===== src/rtl/fix_div_pkg.sv =====
// Shared types and constants for the fixed-point divider.
// Provides default geometry, FSM states, saturation limits and sign helpers.
package fix_pkg;

    localparam int WIDTH = 32;
    localparam int FRAC  = 16;

    typedef enum logic [1:0] {
        IDLE,
        CALC,
        DONE
    } state_t;

    localparam logic [WIDTH-1:0] MAX_POS = {1'b0, {(WIDTH-1){1'b1}}};
    localparam logic [WIDTH-1:0] MIN_NEG = {1'b1, {(WIDTH-1){1'b0}}};

    function automatic logic [WIDTH-1:0] fx_neg(input logic [WIDTH-1:0] x);
        return ~x + 1'b1;
    endfunction

    // |MIN_NEG| wraps to itself, which read as unsigned is the right magnitude.
    function automatic logic [WIDTH-1:0] fx_abs(input logic [WIDTH-1:0] x);
        return x[WIDTH-1] ? fx_neg(x) : x;
    endfunction

endpackage


===== src/rtl/fix_div_if.sv =====
// Operand/result handshake bundle for fix_div.
// master: drives in_valid/a/b/out_ready; slave: drives in_ready/out_valid/quot/flags.
interface fix_div_if #(
    parameter int WIDTH = 32
);
    logic             in_valid;
    logic             in_ready;
    logic [WIDTH-1:0] a;
    logic [WIDTH-1:0] b;
    logic             out_valid;
    logic             out_ready;
    logic [WIDTH-1:0] quot;
    logic             div_by_zero;
    logic             overflow;

    modport master (
        output in_valid, a, b, out_ready,
        input  in_ready, out_valid, quot, div_by_zero, overflow
    );

    modport slave (
        input  in_valid, a, b, out_ready,
        output in_ready, out_valid, quot, div_by_zero, overflow
    );
endinterface


===== src/rtl/fix_div_step.sv =====
// One combinational restoring-division step.
// i_rem/i_bit/i_div in -> o_rem (next remainder), o_q (quotient bit).
module fix_div_step #(
    parameter int WIDTH = 32
) (
    input  logic [WIDTH-1:0] i_rem,
    input  logic             i_bit,
    input  logic [WIDTH-1:0] i_div,
    output logic [WIDTH-1:0] o_rem,
    output logic             o_q
);
    logic [WIDTH:0]   w_sh;
    logic [WIDTH-1:0] w_diff;

    // Remainder stays below the divisor, so it fits WIDTH bits;
    // only the shifted value needs the extra bit for the compare.
    assign w_sh   = {i_rem, i_bit};
    assign o_q    = (w_sh >= {1'b0, i_div});
    assign w_diff = w_sh[WIDTH-1:0] - i_div;
    assign o_rem  = o_q ? w_diff : w_sh[WIDTH-1:0];
endmodule


===== src/rtl/fix_div.sv =====
// Sequential signed fixed-point divider: quot = (a << FRAC) / b, saturated.
// Ports: clk, rst (sync, active-high), bus (fix_div_if.slave handshake).
module fix_div
    import fix_pkg::*;
#(
    parameter int WIDTH = fix_pkg::WIDTH,
    parameter int FRAC  = fix_pkg::FRAC
) (
    input  logic      clk,
    input  logic      rst,
    fix_div_if.slave  bus
);
    localparam int N  = WIDTH + FRAC;
    localparam int CW = $clog2(N);

    localparam logic [N-1:0] LIM_POS = N'(MAX_POS);
    localparam logic [N-1:0] LIM_NEG = N'(MAX_POS) + 1'b1;

    state_t           r_state;
    logic [CW-1:0]    r_cnt;
    logic [N-1:0]     r_div;
    logic [WIDTH-1:0] r_rem;
    logic [WIDTH-1:0] r_bmag;
    logic             r_sign;
    logic             r_aneg;
    logic [WIDTH-1:0] r_quot;
    logic             r_dz;
    logic             r_ovf;
    logic             r_out_valid;

    logic [WIDTH-1:0] w_rem;
    logic             w_q;
    logic [WIDTH-1:0] w_amag;
    logic [WIDTH-1:0] w_bmag;

    assign w_amag = fx_abs(bus.a);
    assign w_bmag = fx_abs(bus.b);

    fix_div_step #(
        .WIDTH (WIDTH)
    ) u_step (
        .i_rem (r_rem),
        .i_bit (r_div[N-1]),
        .i_div (r_bmag),
        .o_rem (w_rem),
        .o_q   (w_q)
    );

    assign bus.in_ready    = (r_state == IDLE);
    assign bus.out_valid   = r_out_valid;
    assign bus.quot        = r_quot;
    assign bus.div_by_zero = r_dz;
    assign bus.overflow    = r_ovf;

    always_ff @(posedge clk) begin
        if (rst) begin
            r_state     <= IDLE;
            r_cnt       <= '0;
            r_div       <= '0;
            r_rem       <= '0;
            r_bmag      <= '0;
            r_sign      <= 1'b0;
            r_aneg      <= 1'b0;
            r_quot      <= '0;
            r_dz        <= 1'b0;
            r_ovf       <= 1'b0;
            r_out_valid <= 1'b0;
        end else begin
            unique case (r_state)
                IDLE: begin
                    if (bus.in_valid) begin
                        r_sign  <= bus.a[WIDTH-1] ^ bus.b[WIDTH-1];
                        r_aneg  <= bus.a[WIDTH-1];
                        r_bmag  <= w_bmag;
                        // r_div shifts dividend bits out of the top and
                        // quotient bits in at the bottom.
                        r_div   <= N'(w_amag) << FRAC;
                        r_rem   <= '0;
                        r_cnt   <= '0;
                        r_ovf   <= 1'b0;
                        r_dz    <= (bus.b == '0);
                        r_state <= (bus.b == '0) ? DONE : CALC;
                    end
                end
                CALC: begin
                    r_rem <= w_rem;
                    r_div <= {r_div[N-2:0], w_q};
                    r_cnt <= r_cnt + 1'b1;
                    if (r_cnt == CW'(N - 1)) begin
                        r_state <= DONE;
                    end
                end
                DONE: begin
                    // First DONE cycle applies sign and saturation.
                    if (!r_out_valid) begin
                        r_out_valid <= 1'b1;
                        if (r_dz) begin
                            r_quot <= r_aneg ? MIN_NEG : MAX_POS;
                        end else if (!r_sign && (r_div > LIM_POS)) begin
                            r_quot <= MAX_POS;
                            r_ovf  <= 1'b1;
                        end else if (r_sign && (r_div > LIM_NEG)) begin
                            r_quot <= MIN_NEG;
                            r_ovf  <= 1'b1;
                        end else if (r_sign) begin
                            r_quot <= fx_neg(r_div[WIDTH-1:0]);
                        end else begin
                            r_quot <= r_div[WIDTH-1:0];
                        end
                    end else if (bus.out_ready) begin
                        r_out_valid <= 1'b0;
                        r_state     <= IDLE;
                    end
                end
                default: r_state <= IDLE;
            endcase
        end
    end
endmodule


===== src/flat_wrapper.sv =====
// flat-port wrapper written by rule: the top's interface ports become plain ports
module fix_div_flat import fix_pkg::*;
#(
    parameter int WIDTH = fix_pkg::WIDTH,
    parameter int FRAC  = fix_pkg::FRAC
)
  (clk, rst, bus_in_valid, bus_a, bus_b, bus_out_ready, bus_in_ready, bus_out_valid, bus_quot, bus_div_by_zero, bus_overflow);
  fix_div_if #(.WIDTH(WIDTH)) bus_i ();
  input  logic clk;
  input  logic rst;
  input wire logic [$bits(bus_i.in_valid)-1:0] bus_in_valid;
  input wire logic [$bits(bus_i.a)-1:0] bus_a;
  input wire logic [$bits(bus_i.b)-1:0] bus_b;
  input wire logic [$bits(bus_i.out_ready)-1:0] bus_out_ready;
  output wire logic [$bits(bus_i.in_ready)-1:0] bus_in_ready;
  output wire logic [$bits(bus_i.out_valid)-1:0] bus_out_valid;
  output wire logic [$bits(bus_i.quot)-1:0] bus_quot;
  output wire logic [$bits(bus_i.div_by_zero)-1:0] bus_div_by_zero;
  output wire logic [$bits(bus_i.overflow)-1:0] bus_overflow;
  assign bus_i.in_valid = bus_in_valid;
  assign bus_i.a = bus_a;
  assign bus_i.b = bus_b;
  assign bus_i.out_ready = bus_out_ready;
  assign bus_in_ready = bus_i.in_ready;
  assign bus_out_valid = bus_i.out_valid;
  assign bus_quot = bus_i.quot;
  assign bus_div_by_zero = bus_i.div_by_zero;
  assign bus_overflow = bus_i.overflow;
  fix_div #(.WIDTH(WIDTH), .FRAC(FRAC)) u_core (.clk(clk), .rst(rst), .bus(bus_i));
endmodule

===== config.mk =====
export PLATFORM = asap7
export DESIGN_NAME = fix_div_flat
export DESIGN_NICKNAME = d
export VERILOG_FILES = /design/src/rtl/fix_div_pkg.sv /design/src/rtl/fix_div_if.sv /design/src/rtl/fix_div_step.sv /design/src/rtl/fix_div.sv /design/src/flat_wrapper.sv
export SDC_FILE = /design/constraint.sdc
export NUM_CORES = 1
export LEC_CHECK = 0
export BUFFER_PORTS_ARGS = -buffer_cell BUFx4_ASAP7_75t_R
export CAP_MARGIN = 30
export CORE_UTILIZATION = 35
export CORNER = TC
export CTS_CLUSTER_SIZE = 8
export DETAILED_ROUTE_END_ITERATION = 12
export GPL_ROUTABILITY_DRIVEN = 0
export SETUP_SLACK_MARGIN = 40.0
export SLEW_MARGIN = 10
export SYNTH_ARGS = -nofsm -noshare
export SYNTH_HDL_FRONTEND = slang
export SYNTH_SLANG_ARGS = --single-unit
export TNS_END_PERCENT = 30

===== constraint.sdc =====
# times in ps, capacitances in fF
create_clock -name clk -period 526 [get_ports clk]
set_input_delay 78.9 -clock clk [delete_from_list [all_inputs] [get_ports clk]]
set_output_delay 78.9 -clock clk [all_outputs]
set_load 5 [all_outputs]

===== asap7_excerpts/config.mk =====
# From asap7/config.mk (excerpt)
# A value set with ?= is a default, which the design's own settings replace.
export DONT_USE_CELLS          = *x1p*_ASAP7* *xp*_ASAP7*
export DONT_USE_CELLS          += SDF* ICG*
export IO_PLACER_H             ?= M4
export IO_PLACER_V             ?= M5
export MIN_ROUTING_LAYER       ?= M2
export MIN_CLK_ROUTING_LAYER   ?= M4
export MAX_ROUTING_LAYER       ?= M7

===== asap7_excerpts/tech.lef =====
# From asap7/lef/asap7_tech_1x_201209.lef (excerpt)
LAYER M1
  TYPE ROUTING ;
  DIRECTION VERTICAL ;
  PITCH 0.036 ;
  WIDTH 0.018 ;
END M1
LAYER M2
  TYPE ROUTING ;
  DIRECTION HORIZONTAL ;
  WIDTH 0.018 ;
  PITCH 0.045 0.036 ;
END M2
LAYER M3
  TYPE ROUTING ;
  DIRECTION VERTICAL ;
  PITCH 0.036 ;
  WIDTH 0.018 ;
END M3
LAYER M4
  TYPE ROUTING ;
  DIRECTION HORIZONTAL ;
  PITCH 0.048 ;
  WIDTH 0.024 ;
END M4
LAYER M5
  TYPE ROUTING ;
  DIRECTION VERTICAL ;
  PITCH 0.048 ;
  WIDTH 0.024 ;
END M5
LAYER M6
  TYPE ROUTING ;
  DIRECTION HORIZONTAL ;
  PITCH 0.064 ;
  WIDTH 0.032 ;
END M6
LAYER M7
  TYPE ROUTING ;
  DIRECTION VERTICAL ;
  PITCH 0.064 ;
  WIDTH 0.032 ;
  TYPE ROUTING ;
  DIRECTION VERTICAL ;
END M7
# From asap7/lef/asap7sc7p5t_28_R_1x_220121a.lef (excerpt)
SITE asap7sc7p5t
  CLASS CORE ;
  SIZE 0.054 BY 0.270 ;
END asap7sc7p5t

===== asap7_excerpts/setRC.tcl =====
# From asap7/setRC.tcl (excerpt)
# Resistance in kohm and capacitance in fF, per um of wire. Final timing uses extracted values instead.
set_layer_rc -layer M2 -resistance 4.62311E-02 -capacitance 1.84542E-01
set_layer_rc -layer M3 -resistance 3.63251E-02 -capacitance 1.53955E-01
set_layer_rc -layer M4 -resistance 2.03083E-02 -capacitance 1.89434E-01
set_layer_rc -layer M5 -resistance 1.93005E-02 -capacitance 1.71593E-01
set_layer_rc -layer M6 -resistance 1.18619E-02 -capacitance 1.76146E-01
set_layer_rc -layer M7 -resistance 1.25311E-02 -capacitance 1.47030E-01
set_wire_rc -signal -resistance 3.23151E-02 -capacitance 1.73323E-01
set_wire_rc -clock -resistance 5.13971E-02 -capacitance 1.44549E-01

===== asap7_excerpts/cells.lib =====
/* Excerpt of the cell library that the flow read, with its values unchanged. It holds, for a
   selection of cell families, the type with the most instances after synthesis (run 1). It also
   covers part of the worst setup path after synthesis (run 1). Some of that path's arcs have their
   delay table, with only the index points near the path's slews and loads. All files have the units
   and conditions of the first. Other cells, attributes and tables are omitted. */
/* asap7/lib/NLDM/asap7sc7p5t_AO_RVT_TT_nldm_211120.lib.gz */
library (asap7sc7p5t_AO_RVT_TT_nldm_211120) {
  delay_model : table_lookup;
  capacitive_load_unit (1,ff);
  leakage_power_unit : "1pW";
  time_unit : "1ps";
  voltage_unit : "1V";
  nom_temperature : 25;
  nom_voltage : 0.7;
  operating_conditions (PVT_0P7V_25C) {
    process : 1;
    temperature : 25;
    voltage : 0.7;
  }
  lu_table_template (delay_template_7x7_x1) {
    variable_1 : input_net_transition;
    variable_2 : total_output_net_capacitance;
  }
  cell (AO21x1_ASAP7_75t_R) {
    area : 0.08748;
    leakage_power () {
      value : 121.333;
    }
    pin (Y) {
      direction : output;
      function : "(A1 * A2) + (B)";
      timing () {
        related_pin : "A2";
        timing_sense : positive_unate;
        timing_type : combinational;
        cell_fall (delay_template_7x7_x1) {
          index_1 ("20, 40, 80");
          index_2 ("0.72, 1.44");
          values ( \
            "23.3386, 26.3504", \
            "28.2761, 31.4172", \
            "35.1346, 38.3814" \
          );
        }
      }
    }
    pin (A1) {
      direction : input;
      capacitance : 0.556025;
    }
    pin (A2) {
      direction : input;
      capacitance : 0.57002;
    }
    pin (B) {
      direction : input;
      capacitance : 0.570737;
    }
  }
}
/* asap7/lib/NLDM/asap7sc7p5t_SEQ_RVT_TT_nldm_220123.lib */
library (asap7sc7p5t_SEQ_RVT_TT_nldm_220123) {
  cell (DFFHQNx1_ASAP7_75t_R) {
    area : 0.2916;
    leakage_power () {
      value : 229.737;
    }
    pin (QN) {
      direction : output;
      function : "IQN";
    }
    pin (CLK) {
      direction : input;
      capacitance : 0.474736;
    }
    pin (D) {
      direction : input;
      capacitance : 0.558822;
    }
    ff (IQN,IQNN) {
      clocked_on : "CLK";
      next_state : "!D";
    }
  }
}
/* asap7/lib/NLDM/asap7sc7p5t_SIMPLE_RVT_TT_nldm_211120.lib.gz */
library (asap7sc7p5t_SIMPLE_RVT_TT_nldm_211120) {
  lu_table_template (delay_template_7x7_x1) {
    variable_1 : input_net_transition;
    variable_2 : total_output_net_capacitance;
  }
  cell (AND2x2_ASAP7_75t_R) {
    area : 0.08748;
    leakage_power () {
      value : 149.786;
    }
    pin (Y) {
      direction : output;
      function : "(A * B)";
    }
    pin (A) {
      direction : input;
      capacitance : 0.483326;
    }
    pin (B) {
      direction : input;
      capacitance : 0.526322;
    }
  }
  cell (OR3x1_ASAP7_75t_R) {
    area : 0.08748;
    pin (Y) {
      direction : output;
      function : "(A) + (B) + (C)";
      timing () {
        related_pin : "A";
        timing_sense : positive_unate;
        timing_type : combinational;
        cell_fall (delay_template_7x7_x1) {
          index_1 ("10, 20, 40");
          index_2 ("1.44, 2.88, 5.76");
          values ( \
            "30.3813, 36.3023, 46.604", \
            "33.2429, 39.1567, 49.4658", \
            "38.7962, 44.7739, 55.0552" \
          );
        }
      }
    }
    pin (A) {
      direction : input;
      capacitance : 0.591509;
    }
    pin (B) {
      direction : input;
      capacitance : 0.553062;
    }
    pin (C) {
      direction : input;
      capacitance : 0.553348;
    }
  }
  cell (OR4x1_ASAP7_75t_R) {
    area : 0.10206;
    pin (Y) {
      direction : output;
      function : "(A) + (B) + (C) + (D)";
      timing () {
        related_pin : "C";
        timing_sense : positive_unate;
        timing_type : combinational;
        cell_fall (delay_template_7x7_x1) {
          index_1 ("10, 20, 40, 80");
          index_2 ("1.44, 2.88");
          values ( \
            "41.0928, 47.6996", \
            "43.1296, 49.7185", \
            "46.9748, 53.553", \
            "53.1594, 59.9944" \
          );
        }
      }
      timing () {
        related_pin : "D";
        timing_sense : positive_unate;
        timing_type : combinational;
        cell_fall (delay_template_7x7_x1) {
          index_1 ("10, 20, 40");
          index_2 ("1.44, 2.88");
          values ( \
            "41.7428, 48.3407", \
            "43.6281, 50.2253", \
            "47.0284, 53.5922" \
          );
        }
      }
    }
    pin (A) {
      direction : input;
      capacitance : 0.596175;
    }
    pin (B) {
      direction : input;
      capacitance : 0.551855;
    }
    pin (C) {
      direction : input;
      capacitance : 0.547777;
    }
    pin (D) {
      direction : input;
      capacitance : 0.567232;
    }
  }
  cell (XNOR2x2_ASAP7_75t_R) {
    area : 0.16038;
    leakage_power () {
      value : 236.537;
    }
    pin (Y) {
      direction : output;
      function : "(A * B) + (!A * !B)";
    }
    pin (A) {
      direction : input;
      capacitance : 0.972655;
    }
    pin (B) {
      direction : input;
      capacitance : 0.940348;
    }
  }
}

After elaboration in Yosys (flattened, before gate mapping):

Index checks and enable logic that the tools add are counted.

* output and inout port bits: 36
* bits in registers: 157

* mux-type cells: 28
* add/subtract/negate cells: 5
* eq/ne operators: 10
* order comparisons: 3
* bitwise gates (word level): 5
* reductions and logical operators: 12

Operator list (number)
* 32-bit 2-to-1 mux: 9
* 32-bit by 1-bit adder with 32-bit output (second input constant): 3
* 32-bit inverter: 3
* 48-bit one-hot mux with 2 select lines: 1
* 32-bit one-hot mux with 2 select lines: 1
* 48-bit by 31-bit > comparator with 1-bit output (second input constant): 1
* 48-bit by 32-bit > comparator with 1-bit output (second input constant): 1
* 48-bit 2-to-1 mux: 1
* 33-bit by 32-bit greater-or-equal comparator with 1-bit output: 1
* 32-bit logical NOT: 1
* 32-bit subtractor: 1
* 6-bit one-hot mux with 2 select lines: 1
* 2-bit 2-to-1 mux: 5
* 2-bit inequality test (second input constant): 4
* 1-bit 2-to-1 mux: 7
* 6-bit by 1-bit adder with 6-bit output (second input constant): 1
* 6-bit equality test (second input constant): 1
* 6-bit 2-to-1 mux: 1
* 2-bit one-hot mux with 3 select lines: 1
* 2-bit AND reduction: 3
* 5-bit AND reduction: 1
* 2-bit by 1-bit inequality test with 1-bit output (second input constant): 2
* 4-bit AND reduction: 1
* 2-bit nonzero test: 2
* other kinds (9): 10

Depth between registers and ports, before layout:

Gate-level depths: netlist (run 1).

* depth after elaboration: 7
* mapped depth: 12
* mapped depth without buffers: 11

Modules after synthesis:

From an unflattened synthesis (run 1), not the netlist that was laid out.

* cells, all modules: 1528
* area, all modules: 184.116 um^2

Modules (own cells, without submodules)
* fix_div: sequential area each 45.781 um^2, area each 136.425 um^2, instances 1, cells an instance 1084
* fix_div_step: sequential area each 0.000 um^2, area each 47.691 um^2, instances 1, cells an instance 444

Least setup slack after synthesis (run 1):

Ideal clock, no wire load.

* kind: input port to flip-flop
* start: in bus_b[4]
* end: reg u_core.r_state[1]
* stages on the path: 9
* path slack: 40.2 ps
* required time: 504.5 ps
* arrival: 464.2 ps
* buffers on the path: 0
* cells stage by stage: OR5x1 -> OR5x1 -> OR4x1 -> OR3x1 -> OR5x1 -> OR3x1 -> OR4x1 -> AO21x1 -> AOI21x1

* word-level cells in the longest chain between the ends: 4

Ends and longest elaborated chain
* start, declared: RTL line flat_wrapper.sv:13 `input wire logic [$bits(bus_i.b)-1:0] bus_b;`
* 32-bit logical NOT: RTL line fix_div.sv:82 `r_state <= (bus.b == '0) ? DONE : CALC;`
* 2-bit 2-to-1 mux: RTL line fix_div.sv:82
* 2-bit 2-to-1 mux: RTL line fix_div.sv:71 `if (bus.in_valid) begin`
* 2-bit one-hot mux with 3 select lines: RTL line fix_div.sv:69 `unique case (r_state)`
* end signal, assigned: RTL line fix_div.sv:82
* end, declared: RTL line fix_div.sv:19 `state_t r_state;`

No other way between the ends. The select of a mux whose other input is x is not followed.
A chain may end at the register's enable or synchronous reset.

Final worst setup path (run 1):

* start: reg u_core.r_bmag[2]
* end: reg u_core.r_rem[12]

* word-level cells in the longest chain between the ends: 3

Ends and longest elaborated chain
* start, declared: RTL line fix_div.sv:23 `logic [WIDTH-1:0] r_bmag;`
* start signal, assigned: RTL line fix_div.sv:74 `r_bmag <= w_bmag;`
* 32-bit subtractor or 33-bit by 32-bit greater-or-equal comparator with 1-bit output (tied branches): RTL line fix_div_step.sv:19, fix_div_step.sv:18
* 32-bit 2-to-1 mux (*): RTL line fix_div_step.sv:20 `assign o_rem = o_q ? w_diff : w_sh[WIDTH-1:0];`
* 32-bit one-hot mux with 2 select lines (*): RTL line fix_div.sv:69
* end signal, assigned: RTL line fix_div.sv:86 `r_rem <= w_rem;`
* end, declared: RTL line fix_div.sv:22 `logic [WIDTH-1:0] r_rem;`

Every way passes the cells marked *; elsewhere a longest branch is shown, timed or not.

Use of the excerpt's cells after synthesis (run 1):

Instances and area
* DFFHQNx1: number 157, area of all instances 45.781 um^2
* AND2x2: number 114, area of all instances 9.973 um^2
* XNOR2x2: number 106, area of all instances 17.000 um^2
* AO21x1: number 102, area of all instances 8.923 um^2
* OR3x1: number 50, area of all instances 4.374 um^2
* OR4x1: number 12, area of all instances 1.225 um^2
* types not in the excerpt (32): number 824, area of all instances 84.345 um^2
* total: number 1365, area of all instances 171.621 um^2

Slew, load and delay along the worst setup path after synthesis (run 1):

Ideal clock, no wire load.

* kind: input port to flip-flop
* arrival at the input port: 78.9 ps

Arcs
* OR5x1: arc E->Y, edges fall->fall, input slew 0.0 ps, load capacitance 2.60 fF, cell delay 54.7 ps, arrival at the output 133.6 ps
* OR5x1: arc D->Y, edges fall->fall, input slew 29.6 ps, load capacitance 2.68 fF, cell delay 60.3 ps, arrival at the output 193.9 ps
* OR4x1: arc C->Y, edges fall->fall, input slew 30.1 ps, load capacitance 2.25 fF, cell delay 48.8 ps, arrival at the output 242.7 ps
* OR3x1: arc A->Y, edges fall->fall, input slew 24.6 ps, load capacitance 3.20 fF, cell delay 41.6 ps, arrival at the output 284.3 ps
* OR5x1: arc E->Y, edges fall->fall, input slew 28.2 ps, load capacitance 1.66 fF, cell delay 55.4 ps, arrival at the output 339.8 ps
* OR3x1: arc C->Y, edges fall->fall, input slew 23.3 ps, load capacitance 2.65 fF, cell delay 40.3 ps, arrival at the output 380.1 ps
* OR4x1: arc D->Y, edges fall->fall, input slew 24.6 ps, load capacitance 2.11 fF, cell delay 47.5 ps, arrival at the output 427.6 ps
* AO21x1: arc A2->Y, edges fall->fall, input slew 23.7 ps, load capacitance 0.96 fF, cell delay 25.3 ps, arrival at the output 452.9 ps
* AOI21x1: arc A2->Y, edges fall->rise, input slew 11.6 ps, load capacitance 0.56 fF, cell delay 11.4 ps, arrival at the output 464.2 ps

* arrival: 464.2 ps
* required time: 504.5 ps
* path slack: 40.2 ps

==> impl_metrics.tcl, run 1 <==
set metrics [dict create \
    clock-sinks 157 \
    worstPathRequired_ps 597 \
    port_buffers 103 \
    postCtsHoldBufs 0 \
    clk_pin_slew_ps 15 \
    dp_cells 1564 \
    start_kind "flop" \
    min_to "u_core.r_bmag[15]" \
    hold_viol 0 \
    numCtsBuffers 17 \
    worst_pin_slew_ps 244.1 \
    cts-htree-levels 4 \
    wl_per_cell_um 2.415 \
    finalNonFillerCells 1596 \
    power.leakage_nw 184.6 \
    final_antenna_net_count 0 \
    reg2reg_depth 9 \
    end_kind "flop" \
    arrival_ps 535 \
    synth_top_cell_area_share 0.2668 \
    drtIter0Drc 258 \
    power_density_nw_per_um2 7115 \
    initial_core_util 0.3553 \
    root_buffer "BUFx8" \
    drcViolationCount 0 \
    r2r-end "u_core.r_rem[12]" \
    synth_top_area_cell "DFFHQNx1" \
    ys_types 38 \
    grt_pass1_wl_um 5962 \
    die-height_um 24.14 \
    finalCriticalPeriod_ps 464.2 \
    fin_skew_ps 6.787 \
    tns_ps 0 \
    cts_resized 0 \
    wl_um 3855 \
    grt_max_degree 103 \
    netlist_top_cells_area "DFFHQNx1, XNOR2x2, OA21x2, AND2x2, AO21x1" \
    min_from "bus_b[15]" \
    ys_seq_elements 157 \
    vdd_drop_max_mv 2.996 \
    syn_avg_cell_area_um2 0.1257 \
    area_growth_pct 11.15 \
    cts_buffer_depth 2 \
    synthCells 1365 \
    dieArea_um2 582.9 \
    fin_nets 1490 \
    cp_max_fo 24 \
    track_usage 0.07839 \
    final_layout_size_suffix_gt1_frac 0.4456 \
    cts_tree "built" \
    setup_viol 0 \
    synth_fp_nets 1434 \
    pin_count 104 \
    relSlewSlack 0.2372 \
    min_path_type "input pin to flop" \
    dp_hpwl_um 2849 \
    syn_area_um2 171.6 \
    drtPass1Iterations 4 \
    holdPathStages 3 \
    drv_slew 0 \
    num_vias 12690 \
    coreArea_um2 483.0 \
    fin_crit_sh 0.8824 \
    timing.fmax_mhz 2154 \
    cts_setup_buffers 0 \
    clock_latency_ps 81 \
    antennaDiodeCount 0 \
    rsz0062_at_grt "no" \
    ys_seq_area_frac 0.2668 \
    yosys_warnings 1 \
    critical_path_class "flop to flop" \
    grt_pass1_vias 11290 \
    rr_startpoint "u_core.r_bmag[2]" \
    num_rows 81 \
    overflow 0 \
    status "complete, no violations" \
    die_w_um 24.14 \
    max_cap_violations 0 \
    routed_via_density 7.952 \
    r2r_slack_ps 62 \
]
-- state kept, by name (all words and copies together) (netlist names) --
signal,cells
u_core.r_cnt,6
u_core.r_sign,1
u_core.r_state,2
u_core.bus.div_by_zero,1
u_core.r_div,48
u_core.r_rem,32
u_core.r_bmag,32
u_core.bus.quot,32
u_core.bus.out_valid,1
u_core.r_aneg,1
u_core.bus.overflow,1
-- worst max-delay path, stage by stage, from the launching register on --
cell	delay (ps)
DFFHQNx1	72
XOR2x2	39
OR3x1	33
OR5x1	45
OR5x1	44
OA211x2	36
OA31x2	44
AND2x2	62
OR3x1	42
AO32x1	30
-- cell usage after synthesis, drive strengths merged --
cell / count
OA222: 1
OR2: 31
AOI22: 1
AO32: 32
OR5: 8
AO222: 1
OA221: 1
NAND2: 78
XNOR2: 106
OA22: 2
BUF: 86
OA31: 9
NOR3: 3
XOR2: 48
FA: 1
OAI21: 16
OA211: 56
OR3: 50
AOI221: 1
AOI211: 9
AND5: 7
AND3: 73
AO21: 102
NOR2: 23
NAND3: 1
AND2: 114
DFFHQN: 157
OR4: 12
AO211: 2
AOI21: 25
AND4: 22
OAI22: 49
MAJ: 10
OA21: 100
AO221: 10
AO22: 19
INV: 97
AO31: 2
-- placed cells by master (no fill, tap or decap), drive strengths merged, types with 12 or more instances in the layout --
| master | instances |
|---|---|
| DFFHQN | 157 |
| BUF | 145 |
| AND2 | 114 |
| XNOR2 | 106 |
| INV | 105 |
| AO21 | 102 |
| OA21 | 100 |
| NAND2 | 78 |
| AND3 | 73 |
| OA211 | 56 |
| OR3 | 50 |
| OAI22 | 49 |
| XOR2 | 48 |
| AO32 | 32 |
| OR2 | 31 |
| AOI21 | 25 |
| NOR2 | 23 |
| AND4 | 22 |
| AO22 | 19 |
| OAI21 | 16 |
| OR4 | 12 |
-- layout make-up --
| class | instances | area, um2 |
|---|---|---|
| well taps | 162 | 4.724 |
| clock inverters | 10 | 1.443 |
| multi-input cells | 1025 | 115.3 |
| inverters | 97 | 4.257 |
| fillers | 2332 | 292.3 |
| clock buffers | 22 | 6.794 |
| repair buffers | 123 | 12.44 |
| flip-flops and latches | 157 | 45.78 |
-- stage by stage --
stage          worst slack, ps  hold slack, ps  utilization  cell area, um2  power, mW
4_1_cts                  67.19           33.88       0.3949           190.8      1.363
3_3_place_gp             20.06           58.75       0.3779           182.5     0.9037
5_1_grt                  53.29           33.12       0.3949           190.8      1.396
3_5_place_dp             15.74           58.85       0.3779           182.5     0.9051
6_report                 61.85           37.90       0.3949           190.8      1.357
2_1_floorplan            40.24           56.70            -           171.6     0.8353
-- layer usage --
| metal | track usage | up-vias | wire [um] |
|---|---|---|---|
| M7 | 0 | - | 0 |
| M6 | 0 | 0 | 0 |
| M5 | 0.01743 | 0 | 93 |
| M4 | 0.01819 | 85 | 253 |
| M3 | 0.1523 | 513 | 1824 |
| M2 | 0.1942 | 7129 | 1684 |
| M1 | - | 4964 | - |
-- cell families (layout without fill, tap and decap cells) --
| group | count (synthesis) | in the layout | share of synthesized area |
|---|---|---|---|
| compound gates | 438 | 438 | 0.2970 |
| xor+xnor | 154 | 154 | 0.1439 |
| fa+ha+maj | 11 | 11 | 0.008835 |
| buf+inv | 183 | 252 | 0.06125 |
| flops | 157 | 157 | 0.2668 |
| simple gates | 422 | 422 | 0.2222 |
-- power by group --
group / leakage [nW] / internal (mW) / switching, mW
logic: 138 / 0.232 / 0.223
registers: 34.9 / 0.404 / 0.0362
clock network: 12.1 / 0.288 / 0.174
total: 185 / 0.924 / 0.433
-- worst max path at each step --
stage	from	to	slack (ps)
3_5_place_dp	bus_b[3]	u_core.r_state[1]	16
4_1_cts	u_core.r_bmag[2]	u_core.r_rem[12]	67
5_1_grt	u_core.r_bmag[2]	u_core.r_rem[12]	53
3_3_place_gp	bus_b[3]	u_core.r_state[1]	20
6_report	u_core.r_bmag[2]	u_core.r_rem[12]	62
2_1_floorplan	bus_b[4]	u_core.r_state[1]	40
No activity file was read; power rests on OpenSTA's default activity.
==> run 2, diff against run 1 <==
--- a/config.mk
+++ b/config.mk
@@ -16,5 +16,7 @@
 export SLEW_MARGIN = 10
 export SYNTH_ARGS = -nofsm -noshare
 export SYNTH_HDL_FRONTEND = slang
+export SYNTH_HIERARCHICAL = 1
+export SYNTH_MINIMUM_KEEP_SIZE = 0
 export SYNTH_SLANG_ARGS = --single-unit
 export TNS_END_PERCENT = 30
==> run 2 against run 1 <==
Net effect:
- final cell count up 9.4%
- worst setup slack worse by 13 ps
- count of clock-buffer cells in the layout up 7
- critical endpoint is now u_core/r_rem[28]
- first-iteration DRC count up 41%
- clock power up 0.9%
- largest cell class unchanged
==> impl_metrics.tcl, run 2 <==
set metrics [dict create \
    wl_um 4173 \
    min_path_type "input pin to flop" \
    power_density_nw_per_um2 6864 \
    wl_per_cell_um 2.390 \
    port_buffers 103 \
    rr_startpoint "u_core/r_div[47]" \
    worst_pin_slew_ps 246.2 \
    hold_viol 0 \
    area_growth_pct 9.646 \
    pin_count 104 \
    dieArea_um2 621.8 \
    root_buffer "BUFx8" \
    fillerInstances 2466 \
    clock_latency_ps 84 \
    r2r-end "u_core/r_rem[28]" \
    max_cap_violations 0 \
    tns_ps 0 \
    track_usage 0.08084 \
    coreArea_um2 519.3 \
    arrival_ps 543 \
    synthCells 1528 \
    ys_async_sr_fraction 0 \
    fin_skew_ps 12.03 \
    netlist_top_cells_area "DFFHQNx1, XNOR2x2, AND2x2, AO21x1, INVx1" \
    grt_pass1_wl_um 6484 \
    setup_viol 0 \
    cts_buffer_depth 2 \
    die_w_um 24.94 \
    routed_via_density 7.975 \
    largest_reg_flops 48 \
    relSlewSlack 0.2307 \
    dp_cells 1714 \
    busiest_layer "M2" \
    clk_pin_slew_ps 13 \
    top_register "u_core/r_div" \
    numCtsBuffers 17 \
    syn_avg_cell_area_um2 0.1205 \
    cp_max_fo 4 \
    die-height_um 24.94 \
    num_vias 13920 \
    critical_path_class "flop to flop" \
    ys_seq_area_frac 0.2487 \
    drv_slew 0 \
    cts-htree-levels 4 \
    m2_usage 0.1987 \
    ys_seq_elements 157 \
    dp_hpwl_um 3077 \
    finalNonFillerCells 1746 \
    cts_tree "built" \
    overflow 0 \
    vdd_drop_max_mv 2.222 \
    placed_cell_area_um2 193.7 \
    fin_crit_sh 0.9074 \
    final_antenna_net_count 0 \
    yosysMostFrequentCell "INVx1" \
    final_common_cell "INVx1" \
    r2r_slack_ps 49 \
    grt_use_m3 0.1575 \
    fin_area_um2 201.9 \
    timing.fmax_mhz 2095 \
    clock-sinks 157 \
    initial_core_util 0.3546 \
    end_kind "flop" \
    final_layout_size_suffix_gt1_frac 0.4233 \
    fin_nets 1634 \
    synth_top_area_cell "DFFHQNx1" \
    power.leakage_nw 196.3 \
    finalCriticalPeriod_ps 477.3 \
    start_kind "flop" \
    grt_max_degree 68 \
    ys_types 39 \
    drtPass1Iterations 5 \
    critPathLaunch "u_core/r_div[47]" \
    rsz0062_at_grt "yes" \
    crit_path_end "u_core/r_rem[28]" \
    pre_cts_slack_ps 51.61 \
    worstPathRequired_ps 592 \
    synth_flop_cell "DFFHQNx1" \
    synth_top_cell_area_share 0.2487 \
    synth_fp_nets 1597 \
    netlist_top_cells_count "INVx1, DFFHQNx1, AND2x2" \
    reg2reg_depth 14 \
    layout_common_cells "INVx1, DFFHQNx1, AND2x2, XNOR2x2, BUFx4" \
    yosys_warnings 34 \
    whs_ps 30.85 \
    syn_area_um2 184.1 \
    status "complete, no violations" \
    setup_slack_ps 48.73 \
    drtIter0Drc 364 \
    num_rows 84 \
    grt_pass1_vias 12430 \
    holdPathStages 3 \
    drcViolationCount 0 \
    use_m4 0.01558 \
    antennaDiodeCount 0 \
]
[run 2: layer usage]
metal | vias to the layer above | wire (um)
M7 | - | 0
M6 | 0 | 0
M5 | 0 | 107
M4 | 90 | 266
M3 | 652 | 1991
M2 | 7749 | 1807
M1 | 5433 | -
[run 2: repair_timing]
| action | CTS | global route |
|---|---|---|
| setup buffers | 0 | 0 |
| gates resized for setup | 0 | 3 |
| hold buffers | 0 | 0 |
| hold endpoints to repair | 0 | 0 |
| endpoints found under the setup margin | 0 | 10 |
[run 2: stage by stage]
step	power (mW)	util
5_1_grt	1.428	0.3888
6_report	1.386	0.3888
3_5_place_dp	0.9273	0.3730
2_1_floorplan	0.8548	-
4_1_cts	1.390	0.3887
3_3_place_gp	0.9257	0.3730
[run 2: area by class of cell]
class                           count  area, um2  share of cell area
Clock inverter                      3     0.5249            0.002600
Sequential cell                   157      45.78              0.2268
Timing Repair Buffer              124      12.58             0.06233
Tap cell                          168      4.899             0.02427
Clock buffer                       29      7.625             0.03777
Inverter                          171      7.567             0.03748
Multi-Input combinational cell   1094      122.9              0.6088
[run 2: where the power goes]
group | internal, mW | leakage, nW | switching (mW)
Combinational | 0.238 | 149 | 0.247
Sequential | 0.407 | 34.9 | 0.0271
Clock | 0.306 | 12.2 | 0.161
Total | 0.951 | 196 | 0.435
[run 2: kinds of logic after synthesis]
family          Yosys count  share of synthesized area
flops                   157                     0.2487
buf+inv                 277                    0.08394
simple gates            476                     0.2365
compound gates          441                     0.2808
fa+ha+maj                29                    0.02106
xor+xnor                148                     0.1291
[run 2: worst min-delay path by stage]
stage	from	to
floorplan	u_core/r_div[43]	u_core/r_div[43]
global placement	u_core/r_div[38]	u_core/r_div[38]
detailed placement	u_core/r_div[38]	u_core/r_div[38]
CTS	bus_b[30]	u_core/r_bmag[31]
global route	bus_b[30]	u_core/r_bmag[31]
finish	bus_b[30]	u_core/r_bmag[31]
[run 2: worst max-delay path: stages (launching register included)]
cell      delay [ps]
DFFHQNx1          60
INVx1             18
INVx1             21
AND2x2            25
FAx1              25
MAJx2             39
OA211x2           33
AO211x2           31
AO221x1           43
OA211x2           39
OR3x1             30
AO21x1            22
XNOR2x2           28
AO32x1            23
AND2x2            22
==> run 3, diff against run 2 <==
--- a/config.mk
+++ b/config.mk
@@ -7,11 +7,13 @@
 export LEC_CHECK = 0
 export BUFFER_PORTS_ARGS = -buffer_cell BUFx4_ASAP7_75t_R
 export CAP_MARGIN = 30
+export CORE_ASPECT_RATIO = 0.5
 export CORE_UTILIZATION = 35
 export CORNER = TC
 export CTS_CLUSTER_SIZE = 8
 export DETAILED_ROUTE_END_ITERATION = 12
 export GPL_ROUTABILITY_DRIVEN = 0
+export MAX_ROUTING_LAYER = M5
 export SETUP_SLACK_MARGIN = 40.0
 export SLEW_MARGIN = 10
 export SYNTH_ARGS = -nofsm -noshare
==> run 3 against run 2 <==
Net effect:
- sequential cell count did not move
- fmax up 0.76%
- count of clock-buffer cells in the layout is 6 lower
- critical path depth unchanged
- worst setup slack gained 3.6 ps
- final cell count shrank 1.1%
- clock power decreased by 4%
- combinational power barely moved
- highest routed layer unchanged
==> impl_metrics.tcl, run 3 (synthesis gave the netlist of run 2 again) <==
set metrics [dict create \
    max_cap_violations 0 \
    power_frac_seq 0.319 \
    cts_resized 0 \
    rr_startpoint "u_core/r_div[47]" \
    p_clk_frac 0.327 \
    end_kind "flop" \
    routed_via_density 7.977 \
    fin_skew_ps 7.832 \
    critical_path_class "flop to flop" \
    critPathLaunch "u_core/r_div[47]" \
    tns_ps 0 \
    rsz0062_at_grt "no" \
    final_antenna_net_count 0 \
    drtIter0Drc 346 \
    worst_path_max_delay_cell "DFFHQNx1" \
    combPwrFrac 0.354 \
    pin_count 104 \
    p_sw_frac 0.3258 \
    start_kind "flop" \
    root_buffer "BUFx8" \
    worstPathRequired_ps 597 \
    die_w_um 34.44 \
    power.switching_uw 444.8 \
    wl_um 4128 \
    cts_buffer_depth 2 \
    cts_tree "built" \
    drv_slew 0 \
    port_buffers 103 \
    finalNonFillerCells 1727 \
    numCtsBuffers 17 \
    placed_cell_area_um2 193.0 \
    area_growth_pct 9.146 \
    coreArea_um2 516.1 \
    cts-htree-levels 4 \
    clock-sinks 157 \
    finalCriticalPeriod_ps 473.6 \
    fin_area_um2 201.0 \
    final_common_cell "INVx1" \
    fillerInstances 2570 \
    clock_latency_ps 81 \
    fin_util 0.3894 \
    power_density_nw_per_um2 6795 \
    top_register "u_core/r_div" \
    worst_pin_slew_ps 211.1 \
    multi_input_area_um2 122.9 \
    hold_viol 0 \
    power.leakage_nw 195.3 \
    dp_hpwl_um 3019 \
    cpPeakStageDelay_ps 56 \
    antennaDiodeCount 0 \
    fin_crit_sh 0.9005 \
    timing.fmax_mhz 2111 \
    num_vias 13780 \
    wl_per_cell_um 2.390 \
    dp_cells 1695 \
    layout_common_cells "INVx1, DFFHQNx1, AND2x2, XNOR2x2" \
    p_int_uw 920.4 \
    drcViolationCount 0 \
    min_path_type "input pin to flop" \
    grt_pass1_vias 12480 \
    status "complete, no violations" \
    grt_pass1_wl_um 6465 \
    largest_reg_flops 48 \
    crit_path_end "u_core/r_rem[30]" \
    vdd_drop_max_mv 2.918 \
    fin_nets 1636 \
    initial_core_util 0.3567 \
    track_usage 0.1033 \
    grt_max_degree 67 \
    cp_max_fo 5 \
    relSlewSlack 0.3402 \
    num_rows 59 \
    clk_pin_slew_ps 14 \
    final_layout_size_suffix_gt1_frac 0.4224 \
    pre_cts_slack_ps 50.70 \
    r2r_slack_ps 52 \
    setup_viol 0 \
    overflow 0 \
    arrival_ps 545 \
    setup_slack_ps 52.35 \
    dieArea_um2 627.3 \
    r2r-end "u_core/r_rem[30]" \
    die-height_um 18.22 \
    worstPathCellList "INVx1 -> INVx1 -> AND2x2 -> FAx1 -> MAJx2 -> OA211x2 -> OA211x2 -> OA21x2 -> AO21x1 -> AO21x1 -> AND4x1 -> OR5x1 -> AO32x1 -> AND2x2" \
    drtPass1Iterations 4 \
    regArea_um2 45.78 \
    reg2reg_depth 14 \
]
==> run 3: cell count changes in the layout (fill, tap and decap cells not counted), moves of 2 or more <==
cell / previous run / this run
BUFx24: 3 / 1
BUFx10: 1 / 4
BUFx2: 3 / 1
INVx3: 1 / 3
INVx6: 0 / 2
BUFx4f: 5 / 0
BUFx3: 17 / 22
BUFx6f: 4 / 1
==> run 3: power groups by stage <==
stage / clock [mW] / combinational, mW / sequential [mW]
2_1_floorplan: 0 / 0.420 / 0.435
3_3_place_gp: 0 / 0.481 / 0.446
3_5_place_dp: 0 / 0.481 / 0.446
4_1_cts: 0.451 / 0.482 / 0.436
5_1_grt: 0.463 / 0.505 / 0.437
6_report: 0.447 / 0.483 / 0.435
==> run 3: routing by layer <==
metal	part of all wire	wire (um)	up-vias	GRT usage
M2	0.42	1752	7702	0.1846
M3	0.50	2082	517	0.1694
M5	0.024	99	0	0.01724
M4	0.047	195	122	0.01158
M6	0	0	0	-
M1	-	-	5436	-
M7	0	0	-	-
==> run 3: final cells by class <==
type	instances	area share
Multi-Input combinational cell	1094	0.6115
Sequential cell	157	0.2278
Timing Repair Buffer	126	0.06261
Inverter	171	0.03751
Clock buffer	23	0.03301
Tap cell	148	0.02148
Clock inverter	8	0.006094
==> run 3: per-stage QoR <==
step	hold slack (ps)	power (mW)
final	35.76	1.365
after global routing	33.31	1.405
after CTS	32.51	1.369
after detailed placement	55.15	0.9266
after global placement	54.84	0.9266
after floorplan	52.33	0.8548
==> run 3: critical path: cells and delay by family (launching register included) <==
| kind | cells | cell delay [ps] |
|---|---|---|
| AOI/OAI and AO/OA | 6 | 197 |
| and+or+nand+nor | 4 | 109 |
| adders and majority gates | 2 | 65 |
| buffers and inverters | 2 | 36 |
| DFF | 1 | 56 |
==> run 3: worst min-delay path by stage <==
stage	to	from	cells after the start	slack [ps]
3_3_place_gp	u_core/r_div[43]	u_core/r_div[43]	1	55
2_1_floorplan	u_core/r_div[43]	u_core/r_div[43]	1	52
3_5_place_dp	u_core/r_div[43]	u_core/r_div[43]	1	55
6_report	u_core/r_bmag[13]	bus_b[13]	3	36
4_1_cts	u_core/r_bmag[13]	bus_b[13]	3	33
5_1_grt	u_core/r_bmag[13]	bus_b[13]	3	33
==> run 3: timing repair <==
item                       4_1_cts  5_1_grt
setup buffers                    0        1
setup endpoints to repair        0        3
hold buffers                     0        0
